**src/rtl/seg7_bcd_display.sv**
```systemverilog
// Binary-to-BCD (sequential double-dabble) converter feeding a time-multiplexed
// common-anode 7-segment display. Optional build macro: SEG7_LEADING_ZERO_BLANK_EN.
//
// state | meaning
// IDLE  | waiting for value_i to differ from the last converted value (or forced)
// SHIFT | one add-3 / shift-left step per cycle, WIDTH_VALUE steps
// DONE  | publish work register to bcd_o, pulse bcd_valid_o
module seg7_bcd_display #(
    parameter int WIDTH_VALUE = 8,
    parameter int NUM_DIGITS  = 3,
    parameter int SCAN_PERIOD = 100_000
) (
    input  logic                    clk_i,
    input  logic                    reset_ni,
    input  logic [WIDTH_VALUE-1:0]  value_i,
    output logic [4*NUM_DIGITS-1:0] bcd_o,
    output logic                    bcd_valid_o,
    output logic                    busy_o,
    output logic [6:0]              seg_no,
    output logic                    dp_no,
    output logic [NUM_DIGITS-1:0]   an_no
);

    localparam int BCD_W = 4 * NUM_DIGITS;
    localparam int CNT_W = $clog2(WIDTH_VALUE + 1);
    localparam int PRE_W = (SCAN_PERIOD > 1) ? $clog2(SCAN_PERIOD) : 1;
    localparam int IDX_W = (NUM_DIGITS > 1) ? $clog2(NUM_DIGITS) : 1;

    typedef enum logic [1:0] {IDLE, SHIFT, DONE} state_t;

    state_t                 state_q, state_d;
    logic [WIDTH_VALUE-1:0] bin_q, bin_d;
    logic [WIDTH_VALUE-1:0] last_q, last_d;
    logic [BCD_W-1:0]       work_q, work_d, adj;
    logic [CNT_W-1:0]       cnt_q, cnt_d;
    logic                   force_q, force_d;
    logic                   busy_q, busy_d;
    logic [BCD_W-1:0]       bcd_q, bcd_d;
    logic                   valid_q, valid_d;

    always_ff @(posedge clk_i) begin
        if (!reset_ni) begin
            state_q <= IDLE;
            bin_q   <= '0;
            last_q  <= '0;
            work_q  <= '0;
            cnt_q   <= '0;
            force_q <= 1'b1;
            busy_q  <= 1'b0;
            bcd_q   <= '0;
            valid_q <= 1'b0;
        end else begin
            state_q <= state_d;
            bin_q   <= bin_d;
            last_q  <= last_d;
            work_q  <= work_d;
            cnt_q   <= cnt_d;
            force_q <= force_d;
            busy_q  <= busy_d;
            bcd_q   <= bcd_d;
            valid_q <= valid_d;
        end
    end

    always_comb begin
        state_d = state_q;
        bin_d   = bin_q;
        last_d  = last_q;
        work_d  = work_q;
        cnt_d   = cnt_q;
        force_d = force_q;
        busy_d  = busy_q;
        bcd_d   = bcd_q;
        valid_d = 1'b0;
        // Nibble-wise correction, no carry between nibbles
        adj     = work_q;
        for (int i = 0; i < NUM_DIGITS; i++) begin
            if (work_q[4*i +: 4] >= 4'd5)
                adj[4*i +: 4] = work_q[4*i +: 4] + 4'd3;
        end
        case (state_q)
            IDLE: begin
                if ((value_i != last_q) || force_q) begin
                    state_d = SHIFT;
                    bin_d   = value_i;
                    last_d  = value_i;
                    work_d  = '0;
                    cnt_d   = '0;
                    force_d = 1'b0;
                    busy_d  = 1'b1;
                end
            end
            SHIFT: begin
                {work_d, bin_d} = {adj, bin_q} << 1;
                cnt_d = cnt_q + CNT_W'(1);
                if (cnt_q == CNT_W'(WIDTH_VALUE - 1))
                    state_d = DONE;
            end
            DONE: begin
                bcd_d   = work_q;
                valid_d = 1'b1;
                busy_d  = 1'b0;
                state_d = IDLE;
            end
            default: state_d = IDLE;
        endcase
    end

    function automatic logic [6:0] seg_decode(input logic [3:0] d);
        case (d)
            4'd0:    seg_decode = 7'h40;
            4'd1:    seg_decode = 7'h79;
            4'd2:    seg_decode = 7'h24;
            4'd3:    seg_decode = 7'h30;
            4'd4:    seg_decode = 7'h19;
            4'd5:    seg_decode = 7'h12;
            4'd6:    seg_decode = 7'h02;
            4'd7:    seg_decode = 7'h78;
            4'd8:    seg_decode = 7'h00;
            4'd9:    seg_decode = 7'h10;
            default: seg_decode = 7'h7F;
        endcase
    endfunction

    logic [PRE_W-1:0]      pre_q;
    logic [IDX_W-1:0]      idx_q;
    logic [NUM_DIGITS-1:0] an_q, an_d;
    logic [6:0]            seg_q, seg_d;
    logic [3:0]            nibble;
`ifdef SEG7_LEADING_ZERO_BLANK_EN
    logic                  lead_zero;
`endif

    always_comb begin
        nibble = 4'h0;
        for (int i = 0; i < NUM_DIGITS; i++) begin
            if (idx_q == IDX_W'(i))
                nibble = bcd_q[4*i +: 4];
        end
        seg_d = seg_decode(nibble);
`ifdef SEG7_LEADING_ZERO_BLANK_EN
        // Blank a digit when it and every digit above it are zero; digit 0 always shows
        lead_zero = 1'b1;
        for (int i = NUM_DIGITS - 1; i > 0; i--) begin
            lead_zero = lead_zero & (bcd_q[4*i +: 4] == 4'h0);
            if (lead_zero && (idx_q == IDX_W'(i)))
                seg_d = 7'h7F;
        end
`endif
        an_d = ~(NUM_DIGITS'(1) << idx_q);
    end

    always_ff @(posedge clk_i) begin
        if (!reset_ni) begin
            pre_q <= '0;
            idx_q <= '0;
            an_q  <= '1;
            seg_q <= 7'h7F;
        end else begin
            if (pre_q == PRE_W'(SCAN_PERIOD - 1)) begin
                pre_q <= '0;
                idx_q <= (idx_q == IDX_W'(NUM_DIGITS - 1)) ? '0 : idx_q + IDX_W'(1);
            end else begin
                pre_q <= pre_q + PRE_W'(1);
            end
            an_q  <= an_d;
            seg_q <= seg_d;
        end
    end

    assign bcd_o       = bcd_q;
    assign bcd_valid_o = valid_q;
    assign busy_o      = busy_q;
    assign seg_no      = seg_q;
    assign dp_no       = 1'b1;
    assign an_no       = an_q;

endmodule
```
**config.mk**
```make
export PLATFORM = ihp-sg13g2
export DESIGN_NAME = seg7_bcd_display
export DESIGN_NICKNAME = d
export VERILOG_FILES = /design/src/rtl/seg7_bcd_display.sv
export SDC_FILE = /design/constraint.sdc
export NUM_CORES = 1
export LEC_CHECK = 0
export BUFFER_PORTS_ARGS = -buffer_cell sg13g2_buf_2
export CAP_MARGIN = 0
export CORE_MARGIN = 22
export CORE_UTILIZATION = 35
export CTS_BUF_LIST = sg13g2_buf_8
export DETAILED_ROUTE_END_ITERATION = 12
export GPL_TIMING_DRIVEN = 0
export PLACE_DENSITY = 0.63
export SYNTH_ARGS = -nofsm -noshare
export SYNTH_HDL_FRONTEND = slang
export SYNTH_SLANG_ARGS = --single-unit
```
**constraint.sdc**
```tcl
create_clock -name clk_i -period 1.35 [get_ports clk_i]
set_input_delay 0.0675 -clock clk_i [delete_from_list [all_inputs] [get_ports clk_i]]
set_output_delay 0.0675 -clock clk_i [all_outputs]
set_load 0.02 [all_outputs]
```
**ihp-sg13g2_excerpts/config.mk**
```make
# Excerpt of ihp-sg13g2/config.mk
# The design's config.mk overrides what is set with ?=.
export DONT_USE_CELLS += \
sg13g2_lgcp_1 \
sg13g2_sighold \
sg13g2_slgcp_1 \
sg13g2_dfrbp_2
export IO_PLACER_V ?= Metal2
export IO_PLACER_H ?= Metal3
export CORE_MARGIN ?= 17.5
export PLACE_DENSITY ?= 0.65
export MIN_ROUTING_LAYER    ?= Metal2
export MAX_ROUTING_LAYER    ?= Metal5
```
**ihp-sg13g2_excerpts/tech.lef**
```lef
# Excerpt of ihp-sg13g2/lef/sg13g2_tech.lef
LAYER Metal1
  TYPE ROUTING ;
  DIRECTION HORIZONTAL ;
  PITCH 0.42 ;
  WIDTH 0.16 ;
END Metal1
LAYER Metal2
  TYPE ROUTING ;
  DIRECTION VERTICAL ;
  PITCH 0.48 ;
  WIDTH 0.20 ;
END Metal2
LAYER Metal3
  TYPE ROUTING ;
  DIRECTION HORIZONTAL ;
  PITCH 0.42 ;
  WIDTH 0.20 ;
END Metal3
LAYER Metal4
  TYPE ROUTING ;
  DIRECTION VERTICAL ;
  PITCH 0.48 ;
  WIDTH 0.20 ;
END Metal4
LAYER Metal5
  TYPE ROUTING ;
  DIRECTION HORIZONTAL ;
  PITCH 0.42 ;
  WIDTH 0.20 ;
END Metal5
# Excerpt of ihp-sg13g2/lef/sg13g2_stdcell.lef
SITE CoreSite
  CLASS CORE ;
  SIZE 0.48 BY 3.78 ;
END CoreSite
```
**ihp-sg13g2_excerpts/setRC.tcl**
```tcl
# Excerpt of ihp-sg13g2/setRC.tcl
# Resistance in kohm and capacitance in pF, per um of wire. Final timing uses extracted values instead.
set_layer_rc -layer Metal2 -resistance 2.53519E-03 -capacitance 1.69121E-04
set_layer_rc -layer Metal3 -resistance 1.54329E-03 -capacitance 1.82832E-04
set_layer_rc -layer Metal4 -resistance 6.31424E-04 -capacitance 1.66454E-04
set_layer_rc -layer Metal5 -resistance 6.84051E-04 -capacitance 8.57431E-05
set_wire_rc -signal -resistance 2.07259E-03 -capacitance 1.73072E-04
set_wire_rc -clock -resistance 2.48603E-03 -capacitance 1.44812E-04
```
**ihp-sg13g2_excerpts/cells.lib**
```liberty
/* An excerpt, not the whole library; the values are those that the flow read. Cells: for some kinds
   of gate, the type with the most total area after synthesis (run 1). It also covers part of the
   worst setup path after layout (run 1). Delay tables are given for some arcs of that path, cut to
   the rows and columns near its slews and loads. Of an arc's conditions, only those that set its
   delay on the path are kept. Other cells, attributes and tables are omitted. */
/* ihp-sg13g2/lib/sg13g2_stdcell_typ_1p20V_25C.lib */
library (sg13g2_stdcell_typ_1p20V_25C) {
  delay_model : table_lookup;
  capacitive_load_unit (1,pf);
  leakage_power_unit : "1pW";
  time_unit : "1ns";
  voltage_unit : "1V";
  input_threshold_pct_fall : 50;
  input_threshold_pct_rise : 50;
  nom_temperature : 25;
  nom_voltage : 1.2;
  output_threshold_pct_fall : 50;
  output_threshold_pct_rise : 50;
  slew_lower_threshold_pct_fall : 20;
  slew_lower_threshold_pct_rise : 20;
  slew_upper_threshold_pct_fall : 80;
  slew_upper_threshold_pct_rise : 80;
  operating_conditions (sg13g2_stdcell_typ_1p20V_25C) {
    process : 1;
    temperature : 25;
    voltage : 1.2;
  }
  lu_table_template (TIMING_DELAY_7x7ds1) {
    variable_1 : input_net_transition;
    variable_2 : total_output_net_capacitance;
  }
  cell (sg13g2_a22oi_1) {
    area : 10.8486;
    pin (Y) {
      direction : "output";
      function : "!((A1*A2)+(B1*B2))";
      max_capacitance : 0.3;
      timing () {
        related_pin : "B2";
        timing_sense : negative_unate;
        timing_type : combinational;
        when : "(A1 * !A2)";
        cell_rise (TIMING_DELAY_7x7ds1) {
          index_1 ("0.0186, 0.0966, 0.174");
          index_2 ("0.001, 0.0234, 0.039");
          values ( \
            "0.0488768, 0.181292, 0.271338", \
            "0.0767183, 0.216653, 0.307048", \
            "0.0944001, 0.250369, 0.341671" \
          );
        }
      }
    }
    pin (A1) {
      direction : "input";
      capacitance : 0.00310361;
    }
    pin (A2) {
      direction : "input";
      capacitance : 0.00309569;
    }
    pin (B1) {
      direction : "input";
      capacitance : 0.00303787;
    }
    pin (B2) {
      direction : "input";
      capacitance : 0.00301539;
    }
  }
  cell (sg13g2_and2_2) {
    area : 10.8864;
    pin (X) {
      direction : "output";
      function : "(A*B)";
      max_capacitance : 0.6;
      timing () {
        related_pin : "B";
        timing_sense : positive_unate;
        timing_type : combinational;
        cell_rise (TIMING_DELAY_7x7ds1) {
          index_1 ("0.0186, 0.0966");
          index_2 ("0.001, 0.0468");
          values ( \
            "0.0863817, 0.164218", \
            "0.119986, 0.198528" \
          );
        }
      }
    }
    pin (A) {
      direction : "input";
      capacitance : 0.00253864;
    }
    pin (B) {
      direction : "input";
      capacitance : 0.00255322;
    }
  }
  cell (sg13g2_buf_16) {
    area : 45.36;
    pin (X) {
      direction : "output";
      function : "A";
      max_capacitance : 4.8;
      timing () {
        related_pin : "A";
        timing_sense : positive_unate;
        timing_type : combinational;
        cell_rise (TIMING_DELAY_7x7ds1) {
          index_1 ("0.0186, 0.0966, 0.174");
          index_2 ("0.001, 0.3744");
          values ( \
            "0.0559696, 0.129942", \
            "0.09361, 0.168776", \
            "0.118026, 0.195208" \
          );
        }
      }
    }
    pin (A) {
      direction : "input";
      capacitance : 0.0170499;
    }
  }
  cell (sg13g2_dfrbpq_1) {
    area : 48.9888;
    cell_leakage_power : 510.516;
    pin (Q) {
      direction : "output";
      function : "IQ";
      max_capacitance : 0.3;
    }
    pin (CLK) {
      direction : "input";
      capacitance : 0.00276968;
    }
    pin (D) {
      direction : "input";
      capacitance : 0.00141962;
    }
    pin (RESET_B) {
      direction : "input";
      capacitance : 0.00508666;
    }
    ff (IQ,IQN) {
      clear : "RESET_B'";
      clocked_on : "CLK";
      next_state : "D";
    }
  }
  cell (sg13g2_dfrbpq_2) {
    area : 50.8032;
    pin (Q) {
      direction : "output";
      function : "IQ";
      max_capacitance : 0.6;
      timing () {
        related_pin : "CLK";
        timing_sense : non_unate;
        timing_type : rising_edge;
        cell_rise (TIMING_DELAY_7x7ds1) {
          index_1 ("0.0186, 0.0966, 0.174");
          index_2 ("0.001, 0.0468");
          values ( \
            "0.167479, 0.239245", \
            "0.205028, 0.276785", \
            "0.230715, 0.302456" \
          );
        }
      }
    }
    pin (CLK) {
      direction : "input";
      capacitance : 0.00277906;
    }
    pin (D) {
      direction : "input";
      capacitance : 0.00142328;
    }
    pin (RESET_B) {
      direction : "input";
      capacitance : 0.00513072;
    }
    ff (IQ,IQN) {
      clear : "RESET_B'";
      clocked_on : "CLK";
      next_state : "D";
    }
  }
  cell (sg13g2_mux2_1) {
    area : 18.144;
    pin (X) {
      direction : "output";
      function : "(!S*A0)+(S*A1)";
      max_capacitance : 0.3;
      timing () {
        related_pin : "S";
        timing_sense : negative_unate;
        timing_type : combinational;
        when : "(A0 * !A1)";
        cell_fall (TIMING_DELAY_7x7ds1) {
          index_1 ("0.0186, 0.0966");
          index_2 ("0.001, 0.0234");
          values ( \
            "0.138607, 0.204684", \
            "0.171992, 0.237997" \
          );
        }
      }
    }
    pin (A0) {
      direction : "input";
      capacitance : 0.00278055;
    }
    pin (A1) {
      direction : "input";
      capacitance : 0.00288461;
    }
    pin (S) {
      direction : "input";
      capacitance : 0.00505031;
    }
  }
  cell (sg13g2_nand2_1) {
    area : 7.2576;
    cell_leakage_power : 81.2456;
    pin (Y) {
      direction : "output";
      function : "!(A*B)";
      max_capacitance : 0.3;
    }
    pin (A) {
      direction : "input";
      capacitance : 0.00288593;
    }
    pin (B) {
      direction : "input";
      capacitance : 0.00297812;
    }
  }
  cell (sg13g2_o21ai_1) {
    area : 9.072;
    cell_leakage_power : 126.64;
    pin (Y) {
      direction : "output";
      function : "!((A1+A2)*B1)";
      max_capacitance : 0.3;
      timing () {
        related_pin : "A1";
        timing_sense : negative_unate;
        timing_type : combinational;
        cell_fall (TIMING_DELAY_7x7ds1) {
          index_1 ("0.0186, 0.0966, 0.174");
          index_2 ("0.001, 0.0234");
          values ( \
            "0.0463427, 0.141384", \
            "0.0732122, 0.176555", \
            "0.089886, 0.206298" \
          );
        }
      }
    }
    pin (A1) {
      direction : "input";
      capacitance : 0.00337155;
    }
    pin (A2) {
      direction : "input";
      capacitance : 0.0033406;
    }
    pin (B1) {
      direction : "input";
      capacitance : 0.00320963;
    }
  }
  cell (sg13g2_or3_1) {
    area : 12.7008;
    pin (X) {
      direction : "output";
      function : "(A+B+C)";
      max_capacitance : 0.3;
      timing () {
        related_pin : "C";
        timing_sense : positive_unate;
        timing_type : combinational;
        cell_fall (TIMING_DELAY_7x7ds1) {
          index_1 ("0.0186, 0.0966, 0.174");
          index_2 ("0.001, 0.0234, 0.039");
          values ( \
            "0.11264, 0.18736, 0.225768", \
            "0.141305, 0.216676, 0.254781", \
            "0.164365, 0.241043, 0.27962" \
          );
        }
      }
    }
    pin (A) {
      direction : "input";
      capacitance : 0.00259423;
    }
    pin (B) {
      direction : "input";
      capacitance : 0.00252763;
    }
    pin (C) {
      direction : "input";
      capacitance : 0.00240308;
    }
  }
}
```
Word-level counts from Yosys, hierarchy flattened

Memories as Yosys holds them, arrays and structs flattened. A register that Yosys moved wholly into a read port is not among the register bits.
Index checks and enable logic that the tools add are counted.

Memories: 1
Word-level logic and storage cells: 64
Flip-flop bits (word level): 71
Bits of input ports: 10
Output and inout port bits: 25
Bits in read-only memories: 112

Shift-type cells: 1
Bitwise gates (word level): 2
Eq/ne operators: 9
Add/sub/neg operators: 6
Reduce and logical (&&, ||, !) cells: 11
Order comparisons: 3
Muxes and demuxes: 19

Memories:

| name             | depth | width | rd ports | clocked after memory_dff | write ports | line | RTL |
|---|---|---|---|---|---|---|---|
| (name not given) | 16    | 7     | 1        | 1                        | 0           | 110  | `case (d)` |

Operators with widths:

| kind                  | count |
|---|---|
| $mux 4                | 6 |
| $pmux 12 s2           | 1 |
| $add 17x1->17 const B | 1 |
| $eq 17x17->1 const B  | 1 |
| $pmux 8 s2            | 1 |
| $ge 4x3->1 const B    | 3 |
| $mux 12               | 1 |
| $add 4x2->4 const B   | 2 |
| $mux 8                | 1 |
| $ne 8x8->1            | 1 |
| $pmux 4 s2            | 1 |
| $reduce_and 2->1      | 4 |
| $mux 2                | 3 |
| $add 4x1->4 const B   | 1 |
| $eq 2x1->1 const B    | 2 |
| $eq 2x2->1 const B    | 2 |
| $eq 4x3->1 const B    | 1 |
| $logic_not 2->1       | 2 |
| $ne 2x2->1 const B    | 2 |
| $pmux 2 s2            | 1 |
| $reduce_bool 2->1     | 2 |
| $add 3x2->3 const B   | 1 |
| $mux 3                | 1 |
| $not 3->3             | 1 |
| other kinds (8)       | 9 |

Logic depth before layout (Yosys ltp)

Gate-level depths: netlist (run 1).

Depth after elaboration: 4
Gate-level depth with buffers: 7
Mapped depth without buffers: 5

Least setup slack after synthesis (run 1)

No wires, ideal clock.

Kind: register -> register
From: register idx_q[0]
To: register seg_q[0], in the netlist seg_no[0]
Data required time: 1.229 ns
Buffers on the path: 1
Stages on the path, launching flop included: 7
Arrival: 0.991 ns
Slack: 0.238 ns
Clock period less this slack: 1.112 ns
Cell sequence: dfrbpq_1 > buf_16 > mux2_1 > a22oi_1 > mux2_1 > a22oi_1 > nand2b_1

Word-level cells in the longest chain between the ends: 4

Ends and longest elaborated chain:

| element                | line | RTL |
|---|---|---|
| start, declared        | 126  | `logic [IDX_W-1:0] idx_q;` |
| start signal, assigned | 162  | `idx_q <= (idx_q == IDX_W'(NUM_DIGITS - 1)) ? '0 : idx_q + IDX_W'(1);` |
| $logic_not 2->1        | 137  | `if (idx_q == IDX_W'(i))` |
| $mux 4 (2 in series)   | 137  |  |
| $mux 4 *               | 137  |  |
| end, declared          | 128  | `logic [6:0] seg_q, seg_d;` |

Mark *: on every way between the ends. The rest lies on a longest branch, timed or not.
A chain may end at the register's enable or synchronous reset.

Worst setup path after layout (run 1)

From: register idx_q[0]
To: register seg_q[3], in the netlist seg_no[3]

The elaborated chain is that of the path after synthesis.

Use of the excerpt's cells after synthesis (run 1)

Instances and area:

| cell                          | count | total area (um2) |
|---|---|---|
| dfrbpq_1                      | 78    | 3821.1 |
| nand2_1                       | 67    | 486.3 |
| o21ai_1                       | 41    | 372.0 |
| mux2_1                        | 12    | 217.7 |
| a22oi_1                       | 8     | 86.8 |
| buf_16                        | 1     | 45.4 |
| or3_1                         | 2     | 25.4 |
| and2_2                        | 1     | 10.9 |
| types not in the excerpt (27) | 230   | 2219.0 |
| total                         | 440   | 7284.5 |

Cell delays on the worst setup path of the routed design (run 1)

Extracted parasitics: loads include the wires, and delays are computed at the effective capacitance, not at the whole load.

Kind: register -> register
Clock arrival at the launching flip-flop: 0.2266 ns

Arcs:

| cell     | arc    | transitions | input wire delay (ns) | input slew (ns) | output load (pF) | cell delay (ns) |
|---|---|---|---|---|---|---|
| dfrbpq_2 | CLK->Q | rise->rise  | 0.0000                | 0.0287          | 0.0299           | 0.2173 |
| buf_16   | A->X   | rise->rise  | 0.0003                | 0.0716          | 0.0572           | 0.0926 |
| mux2_1   | S->X   | rise->fall  | 0.0003                | 0.0296          | 0.0085           | 0.1655 |
| a22oi_1  | B2->Y  | fall->rise  | 0.0001                | 0.0498          | 0.0095           | 0.1113 |
| buf_4    | A->X   | rise->rise  | 0.0002                | 0.1222          | 0.0082           | 0.1284 |
| buf_4    | A->X   | rise->rise  | 0.0001                | 0.0305          | 0.0388           | 0.1080 |
| and2_2   | B->X   | rise->rise  | 0.0004                | 0.0537          | 0.0152           | 0.1257 |
| o21ai_1  | A1->Y  | rise->fall  | 0.0001                | 0.0478          | 0.0072           | 0.0834 |
| or3_1    | C->X   | fall->fall  | 0.0001                | 0.0749          | 0.0018           | 0.1362 |

Arrival: 1.3965 ns
Data required time: 1.4612 ns
Slack: 0.0647 ns

==> results of run 1 <==
what timing repair did:
action,CTS,global route
resized for setup,13,10
hold endpoints to repair,0,0
pin swaps,4,4
setup buffers,4,7
setup endpoints to repair,13,39
area by class of cell:
cell class | count | share of cell area [%]
multi-input cells | 325 | 35.5
plain buffers | 25 | 2.62
tie cells | 79 | 6.48
flip-flops and latches | 78 | 43.2
clock buffers | 17 | 4.53
clock inverters | 2 | 0.123
repair buffers | 66 | 6.91
inverters | 10 | 0.615
worst max-delay path by stage:
stage / from / cells after the start / to
2_1_floorplan: idx_q[0]$_SDFFE_PN0P_ / 6 / seg_no[0]$_SDFF_PN1_
3_3_place_gp: idx_q[0]$_SDFFE_PN0P_ / 6 / seg_no[0]$_SDFF_PN1_
4_1_cts: idx_q[0]$_SDFFE_PN0P_ / 9 / seg_no[3]$_SDFF_PN1_
5_1_grt: last_q[1]$_SDFFE_PN0P_ / 7 / work_q[7]$_SDFFE_PN0P_
3_5_place_dp: idx_q[0]$_SDFFE_PN0P_ / 9 / seg_no[3]$_SDFF_PN1_
6_report: idx_q[0]$_SDFFE_PN0P_ / 8 / seg_no[3]$_SDFF_PN1_
cell families (layout without fill, tap and decap cells):
group / count (synthesis) / count (layout)
simple gates: 205 / 205
compound gates: 82 / 82
flops: 78 / 78
buf+inv: 36 / 120
xor+xnor: 24 / 24
mux: 14 / 14
other cells: 1 / 79
stage by stage:
| stage | worst slack (ns) | hold slack [ns] | cells |
|---|---|---|---|
| floorplan | 0.238 | 0.168 | 518 |
| global placement | 0.0807 | 0.260 | 550 |
| detailed placement | -0.328 | 0.265 | 573 |
| CTS | 0.000736 | 0.0187 | 596 |
| global route | 0.000298 | 0.0251 | 602 |
| finish | 0.0647 | 0.0338 | 602 |
layer usage:
metal / up-vias / global-route usage (%) / wire (um)
Metal1: 1794 / - / -
Metal2: 1501 / 14.0 / 7600
Metal3: 80 / 7.90 / 5660
Metal4: 2 / 0 / 333
Metal5: - / 0 / 7
power groups by stage:
stage | registers (mW) | clock network, mW | logic (mW)
global route | 3.21 | 1.65 | 0.249
floorplan | 3.23 | 0 | 0.136
global placement | 3.23 | 0 | 0.198
CTS | 3.20 | 1.57 | 0.215
detailed placement | 3.23 | 0 | 0.213
finish | 3.20 | 1.52 | 0.218
worst max-delay path: stages, from the launching register on:
cell and delay (ns):
dfrbpq_2 0.22, buf_16 0.09, mux2_1 0.17, a22oi_1 0.11
buf_4 0.13, buf_4 0.11, and2_2 0.13, o21ai_1 0.08
or3_1 0.14
flip-flops by register name, indices dropped and copies added, names as in the netlist:
register	cells
cnt_q	4
pre_q	17
bcd_o	12
force_q	1
an_no	3
bin_q	8
busy_o	1
bcd_valid_o	1
idx_q	2
seg_no	7
state_q	2
last_q	8
work_q	12
Yosys cell counts (8+ instances only):
cell type	n	share of area (%)
nand3_1	13	1.6
xor2_1	17	3.4
nand4_1	16	2.4
nor2b_1	9	1.1
a22oi_1	8	1.2
and2_1	17	2.1
nor2_1	34	3.4
nand2_1	67	6.7
mux2_1	12	3.0
nand2b_1	24	3.0
buf_1	17	1.7
a21oi_1	31	3.9
dfrbpq_1	78	52
nor3_1	8	1.0
inv_1	10	0.75
o21ai_1	41	5.1
==> impl_metrics.csv, run 1 <==
group,metric,value,unit
outcome,status,"finished with violations",
outcome,violations,"fanout limit",
setup_path,cp_data_required_time,1.46,ns
synthesis,synth_flop_cell,"dfrbpq_1",
power_and_ir_drop,irDropWorstVdd,43.8,mV
route,drc_errors,0,
timing,finClkSkew,0.00404,ns
setup_path,worstSetupPathType,"reg -> reg",
synthesis,yosys.area_share.simple,24.0,%
final_layout,multi_input_area,0.00314,sq mm
cts,clk_latency,0.23,ns
timing,setup_viol,0,
place,gp_congestion,0.496,
global_route,grt_pass1_wl,21700,um
cts,clockBufferDepth,2,
power_and_ir_drop,p_leak,744,nW
route,vias,3377,
setup_path,r2r_cells,8,
setup_path,r2r_start,"idx_q[0]$_SDFFE_PN0P_",
setup_path,cp.arrival,1.40,ns
final_layout,drive_gt1_share,13.3,%
timing,drv_fanout,1,
power_and_ir_drop,netSwitchingPower,768,uW
setup_path,r2r-end,"seg_no[3]$_SDFF_PN1_",
final_layout,mostFrequentLayoutCells,"tiehi (79), dfrbpq_1 (75), nand2_1 (66)",
final_layout,nFillCells,1233,
final_layout,area_growth,21.5,%
job,maxCapViolCount,0,
floorplan,row_count,37,
cts,numCtsBuffers,17,
setup_path,end_kind,"register",
place,port_buffers,32,
route,viasPerCell,5.61,
synthesis,synth_cell_types,35,
synthesis,synthesis.area,0.00728,sq mm
floorplan,core,0.0201,sq mm
power_and_ir_drop,power,4.95,mW
global_route,grt_antenna_before_repair,0,
cts,clockRootBuffer,"buf_8",
floorplan,initial_utilization,36.2,%
route,routed_wl,13600,um
power_and_ir_drop,p_seq_share,64.8,%
final_layout,ff_latch_area,0.00383,sq mm
cts,clkSinkCount,78,
power_and_ir_drop,p_clk_share,30.8,%
synthesis,avgSynthCellArea,16.6,sq um
global_route,overflow,0,
place,post_dp_cell_area,0.00831,sq mm
min_path,hp-class,"in -> reg",
floorplan,die_area,0.0354,sq mm
synthesis,synth-compound-area-share,10.5,%
synthesis,synth-seq-cells,78,
timing,final-hold-violation-count,0,
synthesis,yosysWarnings,1,
route,wire_per_inst,22.6,um
synthesis,seq_area_frac_synth,52.5,%
global_route,groute.usage.overall,5.29,%
global_route,grt_pass1_vias,3380,
floorplan,die_h,188,um
min_path,min_from,"value_i[5]",
floorplan,n_tap_cell,0,
power_and_ir_drop,comb_power_share,4.4,%
setup_path,start_kind,"register",
route,firstDrtPassIters,4,
timing,slew_violations,0,
final_layout,finalInstanceArea,0.00885,sq mm
timing,timing.final.crit_share,95.2,%
final_layout,final_util,43.9,%
min_path,holdPathEnd,"last_q[5]$_SDFFE_PN0P_",
timing,max_freq,778,MHz
cts,clk_pin_slew_worst_paths,0.03,ns
timing,rsz0062_at_grt,"no",
synthesis,synthXorXnorAreaFrac,4.78,%
setup_path,r2r_slack,0.06,ns
timing,fin_setup_tns,0,ns
final_layout,layout.nets,612,
synthesis,synthCells,440,
power_and_ir_drop,switching_share,15.5,%
route,drtAntennaViolNets,0,
final_layout,final_common_cell,"tiehi",
global_route,grt_start_max_net_pins,17,
min_path,hold_depth,3,
timing,timing.final.crit_period,1.29,ns
route,drtIter0Drc,204,
place,dp_hpwl,10200,um
cts,cts_tree,"done",
cts,hold_buffers,0,
setup_path,cp_max_fo,8,
timing,worstMarginPinSlew,0.238,ns
synthesis,synth_comb_area_leader,"simple AND/OR/NAND/NOR gates",
floorplan,chipWidth,188,um
timing,max_slew_margin,90.5,%
synthesis,muxShareOfSynthArea,3.54,%
cts,htree_levels,4,
final_layout,num_antenna_cells,0,
power_and_ir_drop,p_int,4.18,mW
floorplan,io_pins,35,
power_and_ir_drop,pwr_density_cell,559,mW/mm^2
(Power assumes the default switching activity.)
==> inputs of run 2 (changes only) <==
--- a/config.mk
+++ b/config.mk
@@ -7,7 +7,6 @@
 export LEC_CHECK = 0
 export BUFFER_PORTS_ARGS = -buffer_cell sg13g2_buf_2
 export CAP_MARGIN = 0
-export CORE_MARGIN = 22
 export CORE_UTILIZATION = 35
 export CTS_BUF_LIST = sg13g2_buf_8
 export DETAILED_ROUTE_END_ITERATION = 12
==> constraint.sdc (replaced) <==
create_clock -name clk_i -period 1.43 [get_ports clk_i]
set_input_delay 0.0715 -clock clk_i [delete_from_list [all_inputs] [get_ports clk_i]]
set_output_delay 0.0715 -clock clk_i [all_outputs]
set_load 0.02 [all_outputs]
==> run 2 against run 1 <==
  * The flow still finishes with violations (fanout limit)
  * Setup slack better by 0.012 ns
  * Via count is 2.9% lower
  * Core utilization is 0.32 points lower
  * Total power is 5.7% lower
  * Clock skew hardly changed
  * First-iteration DRC count is 25% lower
  * Clock power is 5% lower
  * Register-to-register slack hardly changed
  * Combinational power is 7% lower
  * Final cell count is 1.0% lower
  * Global-route usage is 0.36 points higher
  * Die area is 9.3% lower
  * Largest cell class unchanged
==> impl_metrics.csv, run 2 (synthesis results as in run 1) <==
group,metric,value,unit
timing,timing.final.crit_period,1.35,ns
power_and_ir_drop,irDropWorstVdd,7.01,mV
cts,clockRootBuffer,"buf_8",
job,maxCapViolCount,0,
setup_path,critPathMaxStageDelay,0.20,ns
final_layout,area_growth,20.6,%
final_layout,mostFrequentLayoutCells,"tiehi (79), dfrbpq_1 (77), nand2_1 (67)",
place,gp_congestion,0.453,
timing,slew_violations,0,
setup_path,end_kind,"register",
setup_path,cp_max_fo,8,
route,wire_per_inst,21.7,um
global_route,grt_pass1_wl,20700,um
final_layout,final_common_cell,"tiehi",
cts,clk_pin_slew_worst_paths,0.03,ns
timing,final-hold-violation-count,0,
timing,finalWorstSetupSlack,0.0767,ns
power_and_ir_drop,p_leak,747,nW
timing,max_freq,739,MHz
timing,drv_fanout,1,
final_layout,final_util,43.6,%
route,vias,3279,
floorplan,die_area,0.0321,sq mm
setup_path,crit_chain,"buf_16 > buf_4 > mux2_1 > a22oi_1 > buf_4 > buf_4 > and2_2 > o21ai_1 > or3_1",
setup_path,cp_data_required_time,1.54,ns
floorplan,die_h,179,um
route,drtIter0Drc,154,
global_route,groute.usage.overall,5.66,%
floorplan,io_pins,35,
final_layout,top_register,"pre_q",
final_layout,fin_cells,596,
setup_path,crit_slowest_cell,"dfrbpq_2",
cts,clk_latency,0.22,ns
route,drc_errors,0,
final_layout,largest_register_ffs,17,
global_route,grt_pass1_vias,3355,
setup_path,worstSetupPathType,"reg -> reg",
timing,fin_setup_tns,0,ns
cts,cts_tree,"done",
outcome,violations,"fanout limit",
place,port_buffers,32,
route,firstDrtPassIters,4,
route,viasPerCell,5.50,
cts,numCtsBuffers,17,
floorplan,initial_utilization,36.2,%
place,dp.cells,573,
min_path,hp-class,"in -> reg",
timing,worstMarginPinSlew,0.238,ns
setup_path,start_kind,"register",
route,drtAntennaViolNets,0,
cts,htree_levels,4,
setup_path,crit_family,"buffers and inverters",
floorplan,n_tap_cell,0,
place,dp_hpwl,9840,um
floorplan,row_count,37,
timing,timing.final.crit_share,94.6,%
timing,rsz0062_at_grt,"no",
setup_path,cp.arrival,1.46,ns
route,routed_wl,13000,um
setup_path,critPathBufInv,4,
global_route,overflow,0,
floorplan,core,0.0201,sq mm
final_layout,drive_gt1_share,12.6,%
final_layout,layout.nets,606,
floorplan,chipWidth,179,um
cts,clockBufferDepth,2,
timing,finClkSkew,0.00368,ns
global_route,grt_start_max_net_pins,17,
power_and_ir_drop,pwr_density_cell,531,mW/mm^2
cts,clkSinkCount,78,
timing,max_slew_margin,90.5,%
timing,setup_viol,0,
outcome,status,"finished with violations",
place,dp_slack,-0.134,ns
setup_path,worst_path_most_repeated_cell,"buf_4",
final_layout,num_antenna_cells,0,
global_route,grt_antenna_before_repair,0,
[run 2: cell count changes in the layout (fill, tap and decap cells not counted), moves of 2 or more]
cell	before	now
dfrbpq_1	75	77
buf_4	5	7
dfrbpq_2	3	1
buf_1	41	35
[run 2: what timing repair did]
| action | in CTS | in global routing |
|---|---|---|
| hold buffers | 0 | 0 |
| endpoints found under the setup margin | 6 | 30 |
| setup buffers | 0 | 4 |
| pin swaps | 0 | 3 |
| gates resized for setup | 4 | 9 |
[run 2: worst reg2reg max path: stages, from the launching register on]
cell and delay, ns:
dfrbpq_2 0.20, buf_16 0.07, buf_4 0.10, mux2_1 0.17, a22oi_1 0.10, buf_4 0.13, buf_4 0.10, and2_2 0.13
o21ai_1 0.07, or3_1 0.16
[run 2: power by group]
| part | internal [mW] | switching, mW |
|---|---|---|
| clock network | 0.868 | 0.569 |
| logic | 0.0768 | 0.126 |
| registers | 3.00 | 0.0266 |
[run 2: worst paths after layout]
path | slack (ns) | cells after the start | endpoint | start
worst max-delay path | 0.08 | 9 | seg_no[3]$_SDFF_PN1_ | idx_q[0]$_SDFFE_PN0P_
worst max register to register | 0.08 | 9 | seg_no[3]$_SDFF_PN1_ | idx_q[0]$_SDFFE_PN0P_
worst min register to register | 0.28 | 1 | state_q[1]$_SDFFE_PN0P_ | cnt_q[3]$_SDFFE_PN0P_
worst min-delay path | 0.03 | 3 | last_q[6]$_SDFFE_PN0P_ | value_i[6]
[run 2: layout make-up]
class | count | area [sq um]
tie cells | 79 | 573
flip-flops and latches | 78 | 3820
multi-input cells | 325 | 3130
repair buffers | 59 | 519
fillers | 1231 | 11400
clock inverters | 2 | 10.9
clock buffers | 17 | 401
plain buffers | 26 | 278
inverters | 10 | 54.4
[run 2: layer usage]
metal / up-vias / wire [um] / track usage, % / part of all wire (%)
Metal2: 1449 / 7220 / 14.5 / 56
Metal5: - / 0 / 0 / 0
Metal4: 0 / 204 / 0.0421 / 1.6
Metal1: 1785 / - / - / -
Metal3: 45 / 5540 / 8.65 / 43
[run 2: metrics by stage]
| step | hold WS [ns] | cell area (sq um) | total power [mW] |
|---|---|---|---|
| 2_1_floorplan | 0.172 | 7850 | 3.18 |
| 3_3_place_gp | 0.263 | 8140 | 3.23 |
| 3_5_place_dp | 0.266 | 8310 | 3.25 |
| 4_1_cts | 0.0254 | 8730 | 4.70 |
| 5_1_grt | 0.0282 | 8790 | 4.81 |
| 6_report | 0.0343 | 8790 | 4.66 |
==> inputs of run 3 (changes only) <==
--- a/config.mk
+++ b/config.mk
@@ -5,13 +5,16 @@
 export SDC_FILE = /design/constraint.sdc
 export NUM_CORES = 1
 export LEC_CHECK = 0
+export ABC_AREA = 1
 export BUFFER_PORTS_ARGS = -buffer_cell sg13g2_buf_2
 export CAP_MARGIN = 0
+export CELL_PAD_IN_SITES_DETAIL_PLACEMENT = 2
+export CELL_PAD_IN_SITES_GLOBAL_PLACEMENT = 2
 export CORE_UTILIZATION = 35
 export CTS_BUF_LIST = sg13g2_buf_8
 export DETAILED_ROUTE_END_ITERATION = 12
 export GPL_TIMING_DRIVEN = 0
-export PLACE_DENSITY = 0.63
+export PLACE_DENSITY = 0.85
 export SYNTH_ARGS = -nofsm -noshare
 export SYNTH_HDL_FRONTEND = slang
 export SYNTH_SLANG_ARGS = --single-unit
==> run 3 against run 2 <==
  * Combinational power increased by 32%
  * Die area is 7.4% lower
  * Synthesized cell count shrank 5.5%
  * Hold slack better by 0.0019 ns
  * Critical path depth grew 1
  * Clock power barely moved
  * Largest cell class unchanged
  * Largest power group unchanged
  * Clock skew decreased by 0.00061 ns
  * Wire length grew 14%
  * Count of clock-buffer cells in the layout is the same
  * Final cell count down 0.67%
  * Critical endpoint is now pre_q[14]$_SDFF_PP0_
  * Global-route usage is 1.2 points higher
  * The run still ends with fanout limit unresolved
==> impl_metrics.csv, run 3 <==
group,metric,value,unit
final_layout,mostFrequentLayoutCells,"tiehi (79), dfrbpq_1 (75), inv_1 (55)",
floorplan,initial_utilization,35.5,%
place,post_dp_cell_area,0.00759,sq mm
job,maxCapViolCount,0,
setup_path,cp.arrival,1.50,ns
route,routed_wl,14800,um
timing,rsz0062_at_grt,"yes",
route,wire_per_inst,25.0,um
route,drtAntennaViolNets,0,
setup_path,cp_data_required_time,1.52,ns
final_layout,final_common_cell,"tiehi",
outcome,violations,"fanout limit",
outcome,status,"finished with violations",
final_layout,drive_gt1_share,14.5,%
power_and_ir_drop,p_clk_share,30.3,%
timing,final-hold-violation-count,0,
setup_path,r2r_start,"pre_q[0]$_SDFF_PP0_",
final_layout,top_register,"pre_q",
global_route,grt_start_max_net_pins,17,
floorplan,n_tap_cell,0,
global_route,use_metal2,19.0,%
synthesis,yosysWarnings,1,
setup_path,worstSetupPathType,"reg -> reg",
floorplan,row_count,36,
power_and_ir_drop,netSwitchingPower,783,uW
power_and_ir_drop,irDropWorstVdd,12.0,mV
setup_path,r2r_cells,10,
global_route,groute.usage.overall,6.90,%
power_and_ir_drop,p_seq_share,64.0,%
floorplan,core,0.0187,sq mm
global_route,grt_pass1_vias,3473,
timing,slew_violations,0,
route,drc_errors,0,
timing,fin_hold_ws,0.0362,ns
route,viasPerCell,5.31,
timing,timing.final.crit_share,98.5,%
cts,clockRootBuffer,"buf_8",
floorplan,die_area,0.0298,sq mm
synthesis,synth.area.top_cells,"dfrbpq_1 (58%), nand2_1 (6.0%), a21oi_1 (5.8%), o21ai_1 (5.6%), nor2_1 (4.6%)",
place,port_buffers,33,
power_and_ir_drop,p_leak,664,nW
timing,worstMarginPinSlew,0.310,ns
floorplan,chipWidth,173,um
cts,clk_pin_slew_worst_paths,0.03,ns
final_layout,largest_register_ffs,17,
setup_path,start_kind,"register",
power_and_ir_drop,comb_power_share,5.6,%
route,firstDrtPassIters,4,
synthesis,synthesis.area,0.00662,sq mm
synthesis,synth_cell_types,25,
timing,drv_fanout,1,
route,vias,3145,
place,gp_congestion,0.457,
setup_path,endpoint,"pre_q[14]$_SDFF_PP0_",
global_route,grt_pass1_wl,23100,um
cts,numCtsBuffers,17,
global_route,grt_antenna_before_repair,0,
timing,max_slew_margin,87.7,%
global_route,metal4_usage,0,%
global_route,grt_use_metal3,9.63,%
final_layout,area_growth,26.6,%
min_path,hp-class,"in -> reg",
synthesis,avgSynthCellArea,15.9,sq um
final_layout,num_antenna_cells,0,
power_and_ir_drop,pwr_density_cell,568,mW/mm^2
power_and_ir_drop,switching_share,16.4,%
synthesis,synthCells,416,
timing,setup_viol,0,
cts,clk_latency,0.23,ns
global_route,busiest_layer,"Metal2",
floorplan,io_pins,35,
synthesis,synth_most_common_cell,"dfrbpq_1",
floorplan,die_h,173,um
route,drtIter0Drc,120,
synthesis,synth_flop_cell,"dfrbpq_1",
cts,clkSinkCount,78,
power_and_ir_drop,power,4.76,mW
cts,clockBufferDepth,2,
synthesis,synth-seq-cells,78,
setup_path,r2r-end,"pre_q[14]$_SDFF_PP0_",
place,dp_hpwl,10800,um
setup_path,cp_max_fo,3,
final_layout,finalInstanceArea,0.00838,sq mm
cts,htree_levels,4,
synthesis,yosysTopAreaCellShare,57.7,%
timing,timing.final.crit_period,1.41,ns
setup_path,crit_start,"pre_q[0]$_SDFF_PP0_",
global_route,overflow,0,
timing,finClkSkew,0.00307,ns
setup_path,end_kind,"register",
cts,cts_tree,"done",
power_and_ir_drop,p_int,3.98,mW
synthesis,synth_common_cells,"dfrbpq_1 (78), inv_1 (55), nand2_1 (55), a21oi_1 (42), nor2_1 (42)",
synthesis,yosysTopAreaCell,"dfrbpq_1",
final_layout,final_util,44.9,%
timing,max_freq,710,MHz
setup_path,r2r_slack,0.02,ns
final_layout,layout.nets,602,
synthesis,seq_area_frac_synth,57.7,%
run 3: cell type report:
| class | instances | area [sq um] |
|---|---|---|
| inverters | 55 | 303 |
| fillers | 1261 | 10300 |
| clock inverters | 2 | 10.9 |
| clock buffers | 17 | 401 |
| tie cells | 79 | 573 |
| flip-flops and latches | 78 | 3830 |
| plain buffers | 14 | 105 |
| multi-input cells | 267 | 2450 |
| repair buffers | 80 | 713 |
run 3: worst max-delay path, cell delays in order, from the launching register on:
cell      delay [ns]
dfrbpq_2        0.19
nand2_2         0.07
nor3_2          0.12
nand4_1         0.18
nor3_2          0.13
nand4_1         0.17
buf_1           0.11
buf_2           0.09
nor2_2          0.06
nor2_1          0.06
nor3_2          0.08
run 3: how the worst min path moves through the flow:
stage,start,to,slack [ns],cells past startpoint
2_1_floorplan,value_i[1],last_q[1]$_SDFFE_PN0P_,0.17,2
3_3_place_gp,value_i[4],last_q[4]$_SDFFE_PN0P_,0.25,3
3_5_place_dp,value_i[6],last_q[6]$_SDFFE_PN0P_,0.27,3
4_1_cts,value_i[6],last_q[6]$_SDFFE_PN0P_,0.02,3
5_1_grt,value_i[5],last_q[5]$_SDFFE_PN0P_,0.02,3
6_report,value_i[4],last_q[4]$_SDFFE_PN0P_,0.04,3
run 3: logic make-up (layout without fill, tap and decap cells):
| logic type | count (synthesis) | in the layout | synth area share (%) |
|---|---|---|---|
| xor+xnor | 8 | 8 | 1.75 |
| compound gates | 92 | 92 | 13.0 |
| buf+inv | 70 | 168 | 6.16 |
| flops | 78 | 78 | 57.7 |
| other cells | 1 | 79 | 0.110 |
| simple gates | 167 | 167 | 21.3 |
run 3: stage by stage:
stage                     setup slack, ns  TNS [ns]  std cells
final                              0.0218         0        592
after floorplan                    0.0952         0        494
after global routing              -0.0793    -0.344        592
after global placement             -0.190     -1.50        527
after detailed placement           -0.263     -3.35        541
after CTS                         -0.0399   -0.0399        568
run 3: routing by layer:
metal	routed length (um)	share of wire [%]
Metal2	9150	62
Metal5	0	0
Metal3	5610	38
Metal4	62	0.42
run 3: power groups by stage:
stage          Sequential [mW]  Clock [mW]  Combinational (mW)
2_1_floorplan             3.07           0               0.144
3_3_place_gp              3.07           0               0.220
3_5_place_dp              3.07           0               0.239
4_1_cts                   3.05        1.49               0.243
5_1_grt                   3.05        1.57               0.304
6_report                  3.05        1.44               0.268
run 3: timing repair:
| item | in CTS | in global routing |
|---|---|---|
| pin swaps | 5 | 9 |
| endpoints found under the setup margin | 37 | 41 |
| hold buffers | 0 | 0 |
| setup buffers | 8 | 26 |
| gates resized for setup | 10 | 23 |
